## src/rtl/mc_core_pkg.sv

```systemverilog
// mc_core_pkg: shared encodings for the multi-cycle core sequencer.
// State codes, error codes and wait-timer defaults.
package mc_core_pkg;

    localparam logic [2:0] ST_FETCH  = 3'd0;
    localparam logic [2:0] ST_DECODE = 3'd1;
    localparam logic [2:0] ST_EXEC   = 3'd2;
    localparam logic [2:0] ST_MEM    = 3'd3;
    localparam logic [2:0] ST_WB     = 3'd4;
    localparam logic [2:0] ST_HALT   = 3'd5;
    localparam logic [2:0] ST_ERR    = 3'd6;

    localparam logic [1:0] ERR_NONE = 2'b00;
    localparam logic [1:0] ERR_IMEM = 2'b01;
    localparam logic [1:0] ERR_DMEM = 2'b10;
    localparam logic [1:0] ERR_ILL  = 2'b11;

    localparam int DEF_TIMEOUT = 15;
    localparam int WAIT_W      = 8;

endpackage

```

## src/rtl/mc_wait_timer.sv

```systemverilog
// mc_wait_timer: counts cycles a memory request has waited.
// expired flags the cycle that would be the TIMEOUT-th wait.
module mc_wait_timer
    import mc_core_pkg::*;
#(
    parameter int TIMEOUT = DEF_TIMEOUT
) (
    input  logic clk,
    input  logic rst,
    input  logic clr,
    input  logic inc,
    output logic expired
);

    logic [WAIT_W-1:0] count;

    // wait count, cleared outside wait states, bumped per unacked cycle
    always_ff @(posedge clk) begin
        if (rst || clr) begin
            count <= '0;
        end else if (inc) begin
            count <= count + 1'b1;
        end
    end

    assign expired = (count == WAIT_W'(TIMEOUT - 1));

endmodule

```

## src/rtl/mc_core_seq.sv

```systemverilog
// mc_core_seq: FETCH/DECODE/EXEC/MEM/WB sequencer with
// variable-latency memories, halt, branch override and errors.
module mc_core_seq
    import mc_core_pkg::*;
#(
    parameter int          XLEN     = 32,
    parameter int          TGT_W    = 16,
    parameter int unsigned PC_RESET = 0,
    parameter int unsigned PC_STEP  = 1,
    parameter int          TIMEOUT  = DEF_TIMEOUT,
    parameter int          CNT_W    = 32
) (
    input  logic             clk,
    input  logic             rst,
    input  logic             clk_en,
    output logic             imem_req,
    output logic [XLEN-1:0]  imem_addr,
    input  logic             imem_ack,
    input  logic [XLEN-1:0]  imem_rdata,
    output logic [XLEN-1:0]  ir,
    output logic             ir_valid,
    input  logic             dec_is_mem,
    input  logic             dec_is_store,
    input  logic             dec_halt,
    input  logic             dec_illegal,
    input  logic             exe_override,
    input  logic [TGT_W-1:0] exe_target,
    output logic             dmem_req,
    output logic             dmem_we,
    input  logic             dmem_ack,
    output logic             rf_we_en,
    output logic [XLEN-1:0]  pc,
    output logic [2:0]       state,
    output logic             halted,
    output logic [1:0]       err_bits,
    output logic [CNT_W-1:0] instret
);

    logic [2:0]      curState;
    logic [2:0]      nextState;
    logic [1:0]      errCode;
    logic [XLEN-1:0] nextPc;
    logic            inWait;
    logic            waitAck;
    logic            expired;

    assign inWait  = (curState == ST_FETCH) || (curState == ST_MEM);
    assign waitAck = ((curState == ST_FETCH) && imem_ack) ||
                     ((curState == ST_MEM) && dmem_ack);

    mc_wait_timer #(
        .TIMEOUT(TIMEOUT)
    ) uTimer (
        .clk    (clk),
        .rst    (rst),
        .clr    (clk_en && !inWait),
        .inc    (clk_en && inWait && !waitAck),
        .expired(expired)
    );

    // state register; reset wins over clock enable
    always_ff @(posedge clk) begin
        if (rst) begin
            curState <= ST_FETCH;
        end else if (clk_en) begin
            curState <= nextState;
        end
    end

    // next state and the error code raised on entering ERR
    always_comb begin
        nextState = curState;
        errCode   = ERR_NONE;
        case (curState)
            ST_FETCH: begin
                if (imem_ack) begin
                    nextState = ST_DECODE;
                end else if (expired) begin
                    nextState = ST_ERR;
                    errCode   = ERR_IMEM;
                end
            end
            ST_DECODE: begin
                if (dec_illegal) begin
                    nextState = ST_ERR;
                    errCode   = ERR_ILL;
                end else if (dec_halt) begin
                    nextState = ST_HALT;
                end else begin
                    nextState = ST_EXEC;
                end
            end
            ST_EXEC:  nextState = dec_is_mem ? ST_MEM : ST_WB;
            ST_MEM: begin
                if (dmem_ack) begin
                    nextState = ST_WB;
                end else if (expired) begin
                    nextState = ST_ERR;
                    errCode   = ERR_DMEM;
                end
            end
            ST_WB:    nextState = ST_FETCH;
            ST_HALT:  nextState = ST_HALT;
            ST_ERR:   nextState = ST_ERR;
            default: begin
                nextState = ST_ERR;
                errCode   = ERR_ILL;
            end
        endcase
    end

    // strobes decoded from state, forced low while in reset
    always_comb begin
        imem_req = 1'b0;
        ir_valid = 1'b0;
        dmem_req = 1'b0;
        dmem_we  = 1'b0;
        rf_we_en = 1'b0;
        halted   = 1'b0;
        if (!rst) begin
            case (curState)
                ST_FETCH:  imem_req = 1'b1;
                ST_DECODE: ir_valid = 1'b1;
                ST_MEM: begin
                    dmem_req = 1'b1;
                    dmem_we  = dec_is_store;
                end
                ST_WB:     rf_we_en = 1'b1;
                ST_HALT:   halted = 1'b1;
                ST_ERR:    halted = 1'b1;
                default:   halted = 1'b0;
            endcase
        end
    end

    // instruction, pc, branch target, retire count and sticky error
    always_ff @(posedge clk) begin
        if (rst) begin
            ir       <= '0;
            pc       <= XLEN'(PC_RESET);
            nextPc   <= XLEN'(PC_RESET);
            instret  <= '0;
            err_bits <= ERR_NONE;
        end else if (clk_en) begin
            if (curState == ST_FETCH && imem_ack) begin
                ir <= imem_rdata;
            end
            if (curState == ST_EXEC) begin
                nextPc <= exe_override ? XLEN'(exe_target)
                                       : pc + XLEN'(PC_STEP);
            end
            if (curState == ST_WB) begin
                pc      <= nextPc;
                instret <= instret + CNT_W'(1);
            end
            if (curState != ST_ERR && nextState == ST_ERR) begin
                err_bits <= errCode;
            end
        end
    end

    assign imem_addr = pc;
    assign state     = curState;

endmodule

```

## config.mk

```make
export PLATFORM = asap7
export DESIGN_NAME = mc_core_seq
export DESIGN_NICKNAME = d
export VERILOG_FILES = /design/src/rtl/mc_core_pkg.sv /design/src/rtl/mc_wait_timer.sv /design/src/rtl/mc_core_seq.sv
export SDC_FILE = /design/constraint.sdc
export NUM_CORES = 1
export LEC_CHECK = 0
export BUFFER_PORTS_ARGS = -buffer_cell BUFx2_ASAP7_75t_R
export CORE_UTILIZATION = 55
export CORNER = TC
export DETAILED_ROUTE_END_ITERATION = 8
export MAX_ROUTING_LAYER = M5
export PLACE_DENSITY = 0.89
export SYNTH_ARGS = -nofsm -noshare
export SYNTH_HDL_FRONTEND = slang
export SYNTH_HIERARCHICAL = 1
export SYNTH_MINIMUM_KEEP_SIZE = 0
export SYNTH_SLANG_ARGS = --single-unit
```

## constraint.sdc

```tcl
# times in ps, capacitances in fF
create_clock -name clk -period 445 [get_ports clk]
set_input_delay 66.75 -clock clk [delete_from_list [all_inputs] [get_ports clk]]
set_output_delay 66.75 -clock clk [all_outputs]
set_load 1 [all_outputs]
```

## asap7_excerpts/config.mk

```make
# Excerpt of asap7/config.mk
# The design's config.mk overrides what is set with ?=.
export DONT_USE_CELLS          = *x1p*_ASAP7* *xp*_ASAP7*
export DONT_USE_CELLS          += SDF* ICG*
export IO_PLACER_H             ?= M4
export IO_PLACER_V             ?= M5
export MIN_ROUTING_LAYER       ?= M2
export MIN_CLK_ROUTING_LAYER   ?= M4
export MAX_ROUTING_LAYER       ?= M7
```

## asap7_excerpts/tech.lef

```lef
# Excerpt of asap7/lef/asap7_tech_1x_201209.lef
LAYER M1
  TYPE ROUTING ;
  DIRECTION VERTICAL ;
  PITCH 0.036 ;
  WIDTH 0.018 ;
END M1
LAYER M2
  TYPE ROUTING ;
  DIRECTION HORIZONTAL ;
  WIDTH 0.018 ;
  PITCH 0.045 0.036 ;
END M2
LAYER M3
  TYPE ROUTING ;
  DIRECTION VERTICAL ;
  PITCH 0.036 ;
  WIDTH 0.018 ;
END M3
LAYER M4
  TYPE ROUTING ;
  DIRECTION HORIZONTAL ;
  PITCH 0.048 ;
  WIDTH 0.024 ;
END M4
LAYER M5
  TYPE ROUTING ;
  DIRECTION VERTICAL ;
  PITCH 0.048 ;
  WIDTH 0.024 ;
END M5
LAYER M6
  TYPE ROUTING ;
  DIRECTION HORIZONTAL ;
  PITCH 0.064 ;
  WIDTH 0.032 ;
END M6
LAYER M7
  TYPE ROUTING ;
  DIRECTION VERTICAL ;
  PITCH 0.064 ;
  WIDTH 0.032 ;
  TYPE ROUTING ;
  DIRECTION VERTICAL ;
END M7
# Excerpt of asap7/lef/asap7sc7p5t_28_R_1x_220121a.lef
SITE asap7sc7p5t
  CLASS CORE ;
  SIZE 0.054 BY 0.270 ;
END asap7sc7p5t
```

## asap7_excerpts/setRC.tcl

```tcl
# Excerpt of asap7/setRC.tcl
# kohm/um and fF/um, for estimates until the routed wires are extracted.
set_layer_rc -layer M2 -resistance 4.62311E-02 -capacitance 1.84542E-01
set_layer_rc -layer M3 -resistance 3.63251E-02 -capacitance 1.53955E-01
set_layer_rc -layer M4 -resistance 2.03083E-02 -capacitance 1.89434E-01
set_layer_rc -layer M5 -resistance 1.93005E-02 -capacitance 1.71593E-01
set_layer_rc -layer M6 -resistance 1.18619E-02 -capacitance 1.76146E-01
set_layer_rc -layer M7 -resistance 1.25311E-02 -capacitance 1.47030E-01
set_wire_rc -signal -resistance 3.23151E-02 -capacitance 1.73323E-01
set_wire_rc -clock -resistance 5.13971E-02 -capacitance 1.44549E-01
```

## asap7_excerpts/cells.lib

```liberty
/* An excerpt, not the whole library; the values are those that the flow read. Cells: for some kinds
   of gate, the type with the most total area after synthesis of the first run. It also covers part
   of the worst setup path after synthesis of the first run. Some of that path's arcs have their
   delay table, with only the index points near the path's slews and loads. The other tables are
   samples, cut to their first index points. Units and nominal conditions, the same in each file,
   are given once. Other cells, attributes and tables are omitted. */
/* asap7/lib/NLDM/asap7sc7p5t_INVBUF_RVT_TT_nldm_220122.lib.gz */
library (asap7sc7p5t_INVBUF_RVT_TT_nldm_211120) {
  delay_model : table_lookup;
  capacitive_load_unit (1,ff);
  leakage_power_unit : "1pW";
  time_unit : "1ps";
  voltage_unit : "1V";
  input_threshold_pct_fall : 50;
  input_threshold_pct_rise : 50;
  nom_temperature : 25;
  nom_voltage : 0.7;
  output_threshold_pct_fall : 50;
  output_threshold_pct_rise : 50;
  slew_lower_threshold_pct_fall : 10;
  slew_lower_threshold_pct_rise : 10;
  slew_upper_threshold_pct_fall : 90;
  slew_upper_threshold_pct_rise : 90;
  operating_conditions (PVT_0P7V_25C) {
    process : 1;
    temperature : 25;
    voltage : 0.7;
  }
  lu_table_template (delay_template_7x7_x1) {
    variable_1 : input_net_transition;
    variable_2 : total_output_net_capacitance;
  }
  cell (BUFx6f_ASAP7_75t_R) {
    area : 0.1458;
    pin (Y) {
      direction : output;
      function : "A";
      max_capacitance : 184.32;
      timing () {
        related_pin : "A";
        timing_sense : positive_unate;
        timing_type : combinational;
        cell_fall (delay_template_7x7_x1) {
          index_1 ("10, 20, 40");
          index_2 ("2.88, 5.76, 11.52");
          values ( \
            "17.6858, 19.9362, 23.7036", \
            "21.2604, 23.4789, 27.2467", \
            "27.2737, 29.6023, 33.501" \
          );
        }
      }
    }
    pin (A) {
      direction : input;
      capacitance : 1.20287;
    }
  }
}
/* asap7/lib/NLDM/asap7sc7p5t_OA_RVT_TT_nldm_211120.lib.gz */
library (asap7sc7p5t_OA_RVT_TT_nldm_211120) {
  cell (OA211x2_ASAP7_75t_R) {
    area : 0.11664;
    leakage_power () {
      value : 158.446;
    }
    pin (Y) {
      direction : output;
      function : "(A1 * B * C) + (A2 * B * C)";
      max_capacitance : 92.16;
    }
    pin (A1) {
      direction : input;
      capacitance : 0.488092;
    }
    pin (A2) {
      direction : input;
      capacitance : 0.516908;
    }
    pin (B) {
      direction : input;
      capacitance : 0.393812;
    }
    pin (C) {
      direction : input;
      capacitance : 0.404454;
    }
  }
}
/* asap7/lib/NLDM/asap7sc7p5t_SEQ_RVT_TT_nldm_220123.lib */
library (asap7sc7p5t_SEQ_RVT_TT_nldm_220123) {
  lu_table_template (delay_template_7x7) {
    variable_1 : input_net_transition;
    variable_2 : total_output_net_capacitance;
  }
  power_lut_template (passive_power_template_7x1) {
    variable_1 : input_transition_time;
  }
  cell (DFFHQNx1_ASAP7_75t_R) {
    area : 0.2916;
    leakage_power () {
      value : 229.737;
    }
    pin (QN) {
      direction : output;
      function : "IQN";
      max_capacitance : 46.08;
      timing () {
        related_pin : "CLK";
        timing_sense : non_unate;
        timing_type : rising_edge;
        cell_rise (delay_template_7x7) {
          index_1 ("5, 10");
          index_2 ("0.72, 1.44");
          values ( \
            "46.8856, 51.7585", \
            "48.6113, 53.4897" \
          );
        }
      }
    }
    pin (CLK) {
      direction : input;
      capacitance : 0.474736;
      internal_power () {
        when : "(!D * !QN)";
        fall_power (passive_power_template_7x1) {
          index_1 ("5, 10, 20");
          values ( \
            "0.573837, 0.570405, 0.564506" \
          );
        }
      }
    }
    pin (D) {
      direction : input;
      capacitance : 0.558822;
    }
    ff (IQN,IQNN) {
      clocked_on : "CLK";
      next_state : "!D";
    }
  }
}
/* asap7/lib/NLDM/asap7sc7p5t_SIMPLE_RVT_TT_nldm_211120.lib.gz */
library (asap7sc7p5t_SIMPLE_RVT_TT_nldm_211120) {
  lu_table_template (delay_template_7x7_x1) {
    variable_1 : input_net_transition;
    variable_2 : total_output_net_capacitance;
  }
  cell (AND3x2_ASAP7_75t_R) {
    area : 0.10206;
    pin (Y) {
      direction : output;
      function : "(A * B * C)";
      max_capacitance : 92.16;
      timing () {
        related_pin : "C";
        timing_sense : positive_unate;
        timing_type : combinational;
        cell_rise (delay_template_7x7_x1) {
          index_1 ("10, 20, 40");
          index_2 ("1.44, 2.88");
          values ( \
            "29.4697, 33.7003", \
            "31.2282, 35.4503", \
            "34.4081, 38.6783" \
          );
        }
      }
    }
    pin (A) {
      direction : input;
      capacitance : 0.590458;
    }
    pin (B) {
      direction : input;
      capacitance : 0.550805;
    }
    pin (C) {
      direction : input;
      capacitance : 0.584114;
    }
  }
  cell (NAND2x1_ASAP7_75t_R) {
    area : 0.08748;
    leakage_power () {
      value : 91.2355;
    }
    pin (Y) {
      direction : output;
      function : "(!A) + (!B)";
      max_capacitance : 46.08;
      timing () {
        related_pin : "B";
        timing_sense : negative_unate;
        timing_type : combinational;
        cell_rise (delay_template_7x7_x1) {
          index_1 ("5, 10, 20, 40");
          index_2 ("0.72, 1.44, 2.88");
          values ( \
            "8.419, 11.4826, 17.3441", \
            "10.162, 13.1686, 19.0423", \
            "13.3084, 16.7799, 22.6515", \
            "17.7759, 22.5123, 29.8862" \
          );
        }
      }
    }
    pin (A) {
      direction : input;
      capacitance : 0.990183;
    }
    pin (B) {
      direction : input;
      capacitance : 0.990331;
    }
  }
  cell (NAND2x2_ASAP7_75t_R) {
    area : 0.1458;
    pin (Y) {
      direction : output;
      function : "(!A) + (!B)";
      max_capacitance : 92.16;
      timing () {
        related_pin : "B";
        timing_sense : negative_unate;
        timing_type : combinational;
        cell_fall (delay_template_7x7_x1) {
          index_1 ("10, 20");
          index_2 ("1.44, 2.88, 5.76");
          values ( \
            "8.28015, 10.4692, 14.6821", \
            "10.3667, 13.2746, 17.8812" \
          );
        }
      }
    }
    pin (A) {
      direction : input;
      capacitance : 1.92205;
    }
    pin (B) {
      direction : input;
      capacitance : 2.03952;
    }
  }
  cell (OR5x1_ASAP7_75t_R) {
    area : 0.11664;
    pin (Y) {
      direction : output;
      function : "(A) + (B) + (C) + (D) + (E)";
      max_capacitance : 46.08;
      timing () {
        related_pin : "E";
        timing_sense : positive_unate;
        timing_type : combinational;
        cell_fall (delay_template_7x7_x1) {
          index_1 ("10, 20");
          index_2 ("0.72, 1.44");
          values ( \
            "46.5301, 51.051", \
            "48.4148, 52.9409" \
          );
        }
      }
    }
    pin (A) {
      direction : input;
      capacitance : 0.516661;
    }
    pin (B) {
      direction : input;
      capacitance : 0.469667;
    }
    pin (C) {
      direction : input;
      capacitance : 0.468006;
    }
    pin (D) {
      direction : input;
      capacitance : 0.468636;
    }
    pin (E) {
      direction : input;
      capacitance : 0.505944;
    }
  }
}
```

The excerpt's cells in the synthesized netlist of the first run
Cells by type
  DFFHQNx1: count 141, area of all instances 41.116 um^2
  OA211x2: count 83, area of all instances 9.681 um^2
  NAND2x1: count 72, area of all instances 6.299 um^2
  OR5x1: count 9, area of all instances 1.050 um^2
  BUFx6f: count 5, area of all instances 0.729 um^2
  AND3x2: count 3, area of all instances 0.306 um^2
  NAND2x2: count 1, area of all instances 0.146 um^2
  types not in the excerpt (23): count 496, area of all instances 41.640 um^2
  total: count 810, area of all instances 100.966 um^2

Worst setup path after synthesis of the first run, arc by arc
No wires, ideal clock.
Start of the path
  path kind: register -> register
  clock arrival at the launching flip-flop: 0.0 ps
Arcs
  DFFHQNx1: pins CLK -> QN, edges rise -> rise, input slew 0.0 ps, fanout 1, output load 1.20 fF, cell delay 48.4 ps, arrival at the output 48.4 ps
  BUFx6f: pins A -> Y, edges rise -> rise, input slew 22.5 ps, fanout 8, output load 6.37 fF, cell delay 23.2 ps, arrival at the output 71.6 ps
  NAND2x2: pins B -> Y, edges rise -> fall, input slew 13.9 ps, fanout 3, output load 2.11 fF, cell delay 10.2 ps, arrival at the output 81.9 ps
  OR5x1: pins E -> Y, edges fall -> fall, input slew 11.7 ps, fanout 1, output load 1.20 fF, cell delay 49.9 ps, arrival at the output 131.8 ps
  BUFx6f: pins A -> Y, edges fall -> fall, input slew 19.8 ps, fanout 9, output load 5.71 fF, cell delay 23.4 ps, arrival at the output 155.1 ps
  OR4x1: pins A -> Y, edges fall -> fall, input slew 11.3 ps, fanout 5, output load 3.40 fF, cell delay 45.5 ps, arrival at the output 200.6 ps
  BUFx6f: pins A -> Y, edges fall -> fall, input slew 32.0 ps, fanout 10, output load 7.15 fF, cell delay 28.1 ps, arrival at the output 228.7 ps
  OR4x1: pins D -> Y, edges fall -> fall, input slew 13.5 ps, fanout 1, output load 0.99 fF, cell delay 39.9 ps, arrival at the output 268.6 ps
  NAND2x1: pins B -> Y, edges fall -> rise, input slew 16.4 ps, fanout 1, output load 0.58 fF, cell delay 11.6 ps, arrival at the output 280.2 ps
  AND3x2: pins C -> Y, edges rise -> rise, input slew 18.1 ps, fanout 1, output load 0.56 fF, cell delay 28.3 ps, arrival at the output 308.5 ps
At the end point
  data arrival time: 308.5 ps
  data required time: 424.8 ps
  path slack: 116.4 ps

==> flow_summary.yaml, run 1 <==
clock_tree:
  cts_sinks: 141
  cts_made_buffers: 17
  clock-root-buffer: "BUFx4"
  post_cts_resized: 0
  holdBufCountCts: 0
  tritoncts: "built"
  cts_max_path_buffers: 2
  cts_setup_buffers: 0
  clk_latency_ps: 83
  path_clk_slew_ps: 16
  h-tree-depth: 4
worst_setup_path:
  critPathBufInv: 0
  reg2reg_from: "imem_addr[1]"
  r2r_slack_ps: 78
  critPathMaxFanout: 11
  arrival_ps: 442
  required_ps: 520
  max_stage_delay_ps: 64
  crit_type: "reg2reg"
  cp-start-kind: "flip-flop"
  slowest_stage: "DFFHQNx1"
  cp-end-kind: "flip-flop"
  crit_chain: "OR4x1 > OR3x1 > OR3x1 > OR4x1 > XNOR2x1 > AO32x1"
  path_delay_family: "simple AND/OR/NAND/NOR gates"
  startpoint: "imem_addr[1]"
yosys:
  post_synth_most_frequent_cells: "DFFHQNx1, INVx1, OA211x2, BUFx2, NAND2x1"
  synth_area_leaders: "DFFHQNx1, OA211x2, NAND2x1, INVx1, BUFx2"
  async_reset_ff_share_pct: 0
  synth_ff_type: "DFFHQNx1"
  syn-num-nets: 868
  avgSynthCellArea_um2: 0.1246
  yosys.area.top_type: "DFFHQNx1"
  synthCells: 810
  yosysMostFrequentCell: "DFFHQNx1"
  yosysSeqAreaShare_pct: 40.72
  ys_seq_elements: 141
  synth_area_um2: 101.0
  yosysTopAreaCellShare_pct: 40.72
  ys_warn_count: 33
  ys_types: 30
layout:
  drive_gt1_share_pct: 41.69
  nFillCells: 913
  n_antenna_cell: 0
  syn2layout_area_growth_pct: 18.08
  fin_nets: 1014
timing:
  timing.clock.skew_ps: 5.275
  fin_ws_ps: 77.80
  finalSetupTns_ps: 0
  setup_viol: 0
  worstMarginPinSlew_ps: 162.5
  timing.final.crit_share_pct: 82.52
  clock.fmax_mhz: 2723
  maxSlewViolCount: 0
  hold_viol: 0
  fin_crit_ps: 367.2
  relSlewSlack_pct: 49.21
  rsz0062_at_grt: "false"
status:
  status: "finished clean"
global_routing:
  grt_pass1_vias: 7130
  grt_max_degree: 42
  grt_use_total_pct: 13.72
  grt_first_pass_wirelength_mm: 3.376
  overflow: 0
pwr:
  power.density_nw_per_um2: 7835
  p_total_mw: 0.9341
  ir_worst_vdd_uv: 2907
  p_leak_nw: 119.3
routing:
  vias: 7588
  remaining_drc_errors: 0
  wl_m4_um: 228
  route.m3.wl_um: 947
  drt-total-wl_mm: 2.107
  firstDrtPassIters: 4
  viasPerCell: 7.112
  wirelength_m2_um: 811
  ant_nets: 0
  detailedRoute.firstIterationViolations: 228
  wl_per_cell_um: 1.975
die:
  rows: 49
  core_um2: 178.6
  initial_core_util_pct: 56.53
  die_h_um: 15.55
  die_w_um: 15.55
  boundaryPins: 197
  fp.dieArea_um2: 241.8
placed_design:
  place_congestion: 0.5913
  dp_hpwl_mm: 1.524
  io_buffers: 196
  pre_cts_ws_ps: 85.04
hold_path:
  min_from: "rst"
  min-delay-path-class: "in2reg"
run:
  cap_violations: 0
-- worst paths after layout --
| kind | end | cells past startpoint |
|---|---|---|
| worst max-delay path | nextPc[31] | 6 |
| worst min-delay path | nextPc[0] | 2 |
| worst max register to register | nextPc[31] | 6 |
| worst min register to register | nextPc[0] | 1 |
-- sequential cells by signal (all words and copies together), names as in the netlist --
signal / count
err_bits: 2
nextPc: 32
uTimer/count: 8
imem_addr: 32
instret: 32
state: 3
ir: 32
-- layout by cell type, fill, tap and decap left out --
master | synthesis | final
BUFx10 | 0 | 21
OA211x2 | 83 | 83
BUFx2 | 77 | 196
OR2x2 | 11 | 11
AND4x1 | 8 | 8
OR5x1 | 9 | 9
BUFx24 | 0 | 2
NOR3x1 | 2 | 2
OAI21x1 | 21 | 21
XOR2x2 | 4 | 4
XNOR2x2 | 23 | 23
NAND2x1 | 72 | 72
INVx3 | 0 | 5
AO32x1 | 14 | 14
OAI22x1 | 2 | 2
NOR2x1 | 8 | 8
AO31x2 | 1 | 1
AND2x4 | 1 | 1
INVx6 | 0 | 2
OR4x1 | 30 | 30
BUFx6f | 5 | 2
NAND3x1 | 2 | 2
AO21x1 | 56 | 56
INVx2 | 0 | 1
NAND2x2 | 1 | 1
OA21x2 | 8 | 8
OR3x1 | 36 | 36
XNOR2x1 | 5 | 5
BUFx3 | 1 | 12
CKINVDCx5p33 | 0 | 1
DFFHQNx1 | 141 | 141
INVx1 | 130 | 129
AOI211x1 | 4 | 4
AND3x2 | 3 | 3
AND2x2 | 26 | 26
BUFx4 | 0 | 1
AND3x1 | 26 | 26
-- cells by family (layout without fill, tap and decap cells) --
kind of cell	after synthesis	in the layout	share of synthesized area, %
flip-flops	141	141	40.72
XOR/XNOR	32	32	5.155
AND/OR/NAND/NOR	235	235	21.62
buffers and inverters	213	372	12.00
AO/OA/AOI/OAI	189	189	20.51
-- worst reg2reg max path, stage by stage (launching register included) --
cell	delay, ps
DFFHQNx1	64
OR4x1	60
OR3x1	64
OR3x1	64
OR4x1	52
XNOR2x1	25
AO32x1	31
-- area by class of cell --
| type | instances | area (um^2) | share of cell area [%] |
|---|---|---|---|
| timing repair buffer | 210 | 15.63 | 13.11 |
| multi-input combinational | 456 | 47.73 | 40.04 |
| sequential | 141 | 41.12 | 34.49 |
| clock buffer | 24 | 5.263 | 4.415 |
| inverter | 130 | 5.701 | 4.782 |
| tap | 98 | 2.858 | 2.397 |
| clock inverter | 8 | 0.9185 | 0.7705 |
-- per-layer routing --
layer	share of wire, %	GRT usage (%)
M5	5.7	4.266
M4	11	3.346
M2	38	24.89
M7	0	-
M3	45	19.40
M6	0	-
-- where the power goes --
part           total [mW]  internal (mW)  switching (mW)
Sequential          0.408          0.397          0.0105
Clock               0.417          0.257           0.160
Combinational       0.110         0.0548          0.0547
-- metrics by stage --
| step | std cells | util [%] | hold slack [ps] | area, um^2 |
|---|---|---|---|---|
| 2_1_floorplan | 810 | - | 58.69 | 101.0 |
| 3_3_place_gp | 1035 | 63.29 | 60.71 | 113.0 |
| 3_5_place_dp | 1035 | 63.29 | 60.18 | 113.0 |
| 4_1_cts | 1067 | 66.75 | 7.096 | 119.2 |
| 5_1_grt | 1067 | 66.75 | 5.353 | 119.2 |
| 6_report | 1067 | 66.75 | 8.100 | 119.2 |
No activity file was read; power rests on OpenSTA's default activity.
==> run 2, diff against run 1 <==
--- a/config.mk
+++ b/config.mk
@@ -5,12 +5,13 @@
 export SDC_FILE = /design/constraint.sdc
 export NUM_CORES = 1
 export LEC_CHECK = 0
+export ABC_AREA = 1
 export BUFFER_PORTS_ARGS = -buffer_cell BUFx2_ASAP7_75t_R
 export CORE_UTILIZATION = 55
 export CORNER = TC
 export DETAILED_ROUTE_END_ITERATION = 8
 export MAX_ROUTING_LAYER = M5
-export PLACE_DENSITY = 0.89
+export PLACE_DENSITY = 0.87
 export SYNTH_ARGS = -nofsm -noshare
 export SYNTH_HDL_FRONTEND = slang
 export SYNTH_HIERARCHICAL = 1
==> constraint.sdc (replaced) <==
# times in ps, capacitances in fF
create_clock -name clk -period 350 [get_ports clk]
set_input_delay 52.5 -clock clk [delete_from_list [all_inputs] [get_ports clk]]
set_output_delay 52.5 -clock clk [all_outputs]
set_load 1 [all_outputs]
==> run 2 against run 1 <==
Net effect:
- non-clock buffer count grew 39
- sequential share of layout area shrank 5.4 points
- register-to-register slack lost 63 ps
- die area grew 16%
- via count grew 19%
- critical path type is now reg2out
- clock-buffer cell count grew 2
- flip-flop and latch count is the same
- clock skew grew 0.84 ps
- sequential power grew 28%
- largest power group is now registers
==> flow_summary.yaml, run 2 <==
worst_setup_path:
  max_stage_delay_ps: 77
  slowest_stage: "DFFHQNx2"
  cp-start-kind: "flip-flop"
  critPathMostFrequentCell: "NOR2x1"
  crit_type: "reg2out"
  required_ps: 298
  cp-end-kind: "output pin"
  crit_chain: "NOR2x1 > NAND2x1 > NOR2x1 > AND2x2 > BUFx2"
  critPathMaxFanout: 7
  path_delay_family: "simple AND/OR/NAND/NOR gates"
  arrival_ps: 283
  critPathBufInv: 1
yosys:
  yosys.area_share.simple_pct: 29.59
  synth_adder_area_share_pct: 0
  yosysMostFrequentCell: "INVx1"
  ys_types: 37
  synthCells: 1004
  yosysSeqAreaShare_pct: 34.30
  synth_comb_area_leader: "simple AND/OR/NAND/NOR gates"
  synth_compound_area_share_pct: 24.15
  synthXorXnorAreaFrac_pct: 0.6690
  synth_ff_type: "DFFHQNx1"
  avgSynthCellArea_um2: 0.1194
  yosys.area.top_type: "DFFHQNx1"
  async_reset_ff_share_pct: 0
  post_synth_most_frequent_cells: "INVx1, DFFHQNx1, NAND2x1, NOR2x1, AOI21x1"
  synth_area_leaders: "DFFHQNx1, NAND2x1, AOI21x1, NOR2x1, INVx1"
  ys_seq_elements: 141
  syn-num-nets: 1062
  ys_warn_count: 33
  yosysTopAreaCellShare_pct: 34.30
  synth_area_um2: 119.9
routing:
  detailedRoute.firstIterationViolations: 139
  viasPerCell: 6.859
  firstDrtPassIters: 4
  drt-total-wl_mm: 2.572
  wl_per_cell_um: 1.954
  ant_nets: 0
  vias: 9027
  remaining_drc_errors: 0
clock_tree:
  cts_max_path_buffers: 2
  tritoncts: "built"
  clock-root-buffer: "BUFx4"
  clk_latency_ps: 84
  cts_made_buffers: 17
  cts_sinks: 141
  cts_setup_buffers: 0
  path_clk_slew_ps: 16
  h-tree-depth: 4
pwr:
  p_leak_nw: 129.1
  ir_worst_vdd_uv: 4540
  combPwrFrac_pct: 12.9
  power.density_nw_per_um2: 8455
  p_clk_share_pct: 43.4
  intPower_mw: 0.9010
  p_seq_share_pct: 43.7
  p_total_mw: 1.196
  power.switching_mw: 0.2944
  power_switching_share_pct: 24.62
layout:
  layoutNonFillerInstCount: 1316
  fin_util_pct: 66.03
  fin_nets: 1253
  nFillCells: 1048
  seq_area_um2: 41.14
  n_antenna_cell: 0
  drive_gt1_share_pct: 36.59
  layout_commonest_cell: "BUFx2"
  syn2layout_area_growth_pct: 17.97
  multiInputGateArea_um2: 65.22
  final_cell_mix: "BUFx2, INVx1, DFFHQNx1"
timing:
  hold_viol: 0
  timing.clock.skew_ps: 6.116
  timing.final.crit_share_pct: 95.84
  maxSlewViolCount: 0
  worstMarginPinSlew_ps: 148.7
  rsz0062_at_grt: "false"
  setup_viol: 0
  clock.fmax_mhz: 2981
  fin_hold_ws_ps: 8.363
  relSlewSlack_pct: 53.52
  fin_crit_ps: 335.4
  finalSetupTns_ps: 0
run:
  cap_violations: 0
global_routing:
  grt_first_pass_wirelength_mm: 4.110
  overflow: 0
  grt_pass1_vias: 8737
  grt_max_degree: 65
  grt_use_total_pct: 14.42
die:
  core_um2: 214.2
  die_h_um: 16.76
  boundaryPins: 197
  rows: 54
  initial_core_util_pct: 55.97
  fp.dieArea_um2: 281.0
  die_w_um: 16.76
placed_design:
  place_congestion: 0.6234
  io_buffers: 196
  dp_hpwl_mm: 1.879
  dpl.cell_count: 1242
hold_path:
  min-delay-path-class: "in2reg"
status:
  status: "finished clean"
[run 2: per-stage QoR]
step / setup WS [ps] / area [um^2]
6_report: 14.57 / 141.4
4_1_cts: 5.477 / 141.2
2_1_floorplan: 48.13 / 119.9
5_1_grt: 4.806 / 141.4
3_5_place_dp: 21.53 / 132.5
3_3_place_gp: 27.29 / 132.5
[run 2: area by class of cell]
type                    count  share of cell area [%]
flip-flops and latches    141                   29.10
inverters                 164                   5.248
repair buffers            249                   13.20
clock inverters             6                  0.3300
multi-input cells         622                   46.12
clock buffers              26                   3.774
well taps                 108                   2.227
[run 2: cell families (layout without fill, tap and decap cells)]
family          after synthesis  in the layout
compound gates              261            261
simple gates                356            356
xor+xnor                      5              5
buf+inv                     241            445
flops                       141            141
[run 2: worst register-to-register path: stages, from the launching register on]
cell	delay, ps
DFFHQNx1	80
BUFx3	37
AND3x4	32
NAND2x2	16
NOR2x2	39
INVx2	42
AO21x1	32
AO21x1	24
AOI21x1	13
[run 2: what timing repair did]
item	in CTS	in global routing
gates cloned	0	0
hold endpoints to repair	39	3
endpoints found under the setup margin	1	1
hold buffers	39	3
resized for setup	1	1
[run 2: power groups by stage]
stage               clock network, mW  logic [mW]  registers (mW)
floorplan                           0       0.112           0.533
global placement                    0       0.144           0.537
detailed placement                  0       0.145           0.537
CTS                             0.520       0.154           0.522
global route                    0.536       0.162           0.523
finish                          0.519       0.154           0.522
[run 2: path summary, 6_finish.rpt]
check | from | endpoint | slack (ps) | cells after the start
max | state[0] | dmem_we | 15 | 5
min | exe_target[15] | nextPc[15] | 8 | 4
max reg2reg | state[2] | nextPc[16] | 15 | 8
min reg2reg | nextPc[10] | imem_addr[10] | 48 | 1
[run 2: per-layer routing]
metal  vias up  global-route usage (%)  wire length (um)
M7           -                       -                 0
M6           0                       -                 0
M5           0                   4.077               141
M4         141                   2.976               228
M3         515                   22.86              1281
M2        4775                   24.08               921
M1        3596                       -                 -
==> run 3, diff against run 2 <==
==> constraint.sdc (replaced) <==
# times in ps, capacitances in fF
create_clock -name clk -period 350 [get_ports clk]
set_input_delay 17.5 -clock clk [delete_from_list [all_inputs] [get_ports clk]]
set_output_delay 17.5 -clock clk [all_outputs]
set_load 1 [all_outputs]
==> run 3 against run 2 <==
Net effect:
- first-iteration DRC count is 19% higher
- largest cell class unchanged
- flip-flop and latch count unchanged
- global-route usage increased by 1.6 points
- combinational power is 16% higher
- clock power fell by 11%
- setup slack improved by 5.4 ps
- critical path type is now reg2reg
- sequential power about the same
- final cell count is 7.5% higher
- highest routed layer unchanged
- clock skew rose by 0.11 ps
- worst hold slack worse by 4.5 ps
==> flow_summary.yaml, run 3 (synthesis gave the netlist of run 2 again) <==
global_routing:
  grt_use_total_pct: 16.00
  grt_first_pass_wirelength_mm: 4.541
  overflow: 0
  grt_pass1_vias: 9430
  grt_max_degree: 46
clock_tree:
  path_clk_slew_ps: 16
  tritoncts: "built"
  cts_max_path_buffers: 2
  clk_latency_ps: 84
  post_cts_resized: 0
  cts_made_buffers: 17
  h-tree-depth: 4
  clock-root-buffer: "BUFx4"
  cts_sinks: 141
  cts_setup_buffers: 0
routing:
  viasPerCell: 6.804
  vias: 9628
  detailedRoute.firstIterationViolations: 165
  wl_m4_um: 230
  ant_nets: 0
  wl_per_cell_um: 1.993
  wirelength_m2_um: 978
  drt-total-wl_mm: 2.820
  remaining_drc_errors: 0
  route.m3.wl_mm: 1.477
  firstDrtPassIters: 3
die:
  boundaryPins: 197
  rows: 54
  die_h_um: 16.76
  initial_core_util_pct: 55.97
  core_um2: 214.2
  fp.dieArea_um2: 281.0
  die_w_um: 16.76
timing:
  setup_viol: 0
  relSlewSlack_pct: 59.44
  finalSetupTns_ps: 0
  timing.final.crit_share_pct: 94.29
  clock.fmax_mhz: 3030
  fin_crit_ps: 330.0
  worstMarginPinSlew_ps: 129.8
  rsz0062_at_grt: "false"
  hold_viol: 0
  maxSlewViolCount: 0
  timing.clock.skew_ps: 6.227
pwr:
  combPwrFrac_pct: 15.3
  intPower_mw: 0.8674
  p_leak_nw: 136.5
  power.density_nw_per_um2: 7851
  power.switching_mw: 0.2936
  power_switching_share_pct: 25.29
  ir_worst_vdd_uv: 3876
  p_clk_share_pct: 39.7
  p_seq_share_pct: 45.0
worst_setup_path:
  required_ps: 427
  max_stage_delay_ps: 79
  arrival_ps: 407
  cp-end-kind: "flip-flop"
  critPathMaxFanout: 29
  cp-start-kind: "flip-flop"
  crit_type: "reg2reg"
  critPathMostFrequentCell: "NAND2x2"
  slowest_stage: "DFFHQNx1"
  r2r_slack_ps: 20
  crit_chain: "INVx5 > NOR2x2 > NAND2x2 > INVx2 > NAND2x2 > BUFx6f > NAND2x1 > OA211x2 > BUFx2"
layout:
  final_cell_mix: "BUFx2, INVx1, DFFHQNx1"
  n_antenna_cell: 0
  fin_util_pct: 69.06
  syn2layout_area_growth_pct: 23.39
  drive_gt1_share_pct: 41.24
  fin_nets: 1354
  postLayoutCellArea_um2: 147.9
  layout_commonest_cell: "BUFx2"
run:
  cap_violations: 0
placed_design:
  io_buffers: 196
  dp_hpwl_mm: 1.901
  place_congestion: 0.6251
  dpl_cell_area_um2: 132.6
hold_path:
  min-delay-path-class: "in2reg"
status:
  status: "finished clean"
-- run 3: stage by stage --
| step | hold WS (ps) | setup slack (ps) | cells | total power, mW |
|---|---|---|---|---|
| 3_5_place_dp | 47.20 | 30.04 | 1244 | 0.6828 |
| 5_1_grt | 2.058 | 11.46 | 1415 | 1.185 |
| 3_3_place_gp | 46.90 | 36.37 | 1244 | 0.6809 |
| 6_report | 3.815 | 19.97 | 1415 | 1.161 |
| 4_1_cts | 0.9222 | 30.53 | 1415 | 1.157 |
| 2_1_floorplan | 27.30 | 48.13 | 1004 | 0.6451 |
-- run 3: power groups by stage --
stage | Sequential (mW) | Combinational [mW] | Clock, mW
floorplan | 0.533 | 0.112 | 0
global placement | 0.537 | 0.144 | 0
detailed placement | 0.537 | 0.146 | 0
CTS | 0.522 | 0.174 | 0.461
global route | 0.523 | 0.186 | 0.476
finish | 0.523 | 0.178 | 0.461
-- run 3: cell type report --
type                            count  area, um^2
Clock buffer                       27       4.724
Clock inverter                      3      0.2770
Fill cell                        1061       66.25
Inverter                          164       7.421
Multi-Input combinational cell    622       65.22
Sequential cell                   141       41.12
Tap cell                          108       3.149
Timing Repair Buffer              350       26.00
-- run 3: timing repair --
action / CTS / global route
hold buffers: 141 / 0
endpoints found under the setup margin: 0 / 0
endpoints found under the hold margin: 62 / 0
-- run 3: final timing paths --
check	start	endpoint	depth (start not counted)
setup / recovery	state[2]	ir[5]	9
hold / removal	dmem_ack	uTimer/count[0]	5
setup reg to reg	state[2]	ir[5]	9
hold reg to reg	nextPc[14]	imem_addr[14]	1
-- run 3: layer usage --
| metal | share of wire (%) | track usage (%) | vias up |
|---|---|---|---|
| M7 | 0 | - | - |
| M4 | 8.2 | 2.698 | 155 |
| M3 | 52 | 26.89 | 578 |
| M1 | - | - | 3796 |
| M5 | 4.7 | 4.264 | 0 |
| M6 | 0 | - | 0 |
| M2 | 35 | 25.64 | 5099 |
-- run 3: critical path: cells and delay by family (launching register included) --
kind	cells	cell delay (ps)
buffers and inverters	4	101
DFF	1	79
and+or+nand+nor	4	90
AOI/OAI and AO/OA	1	36
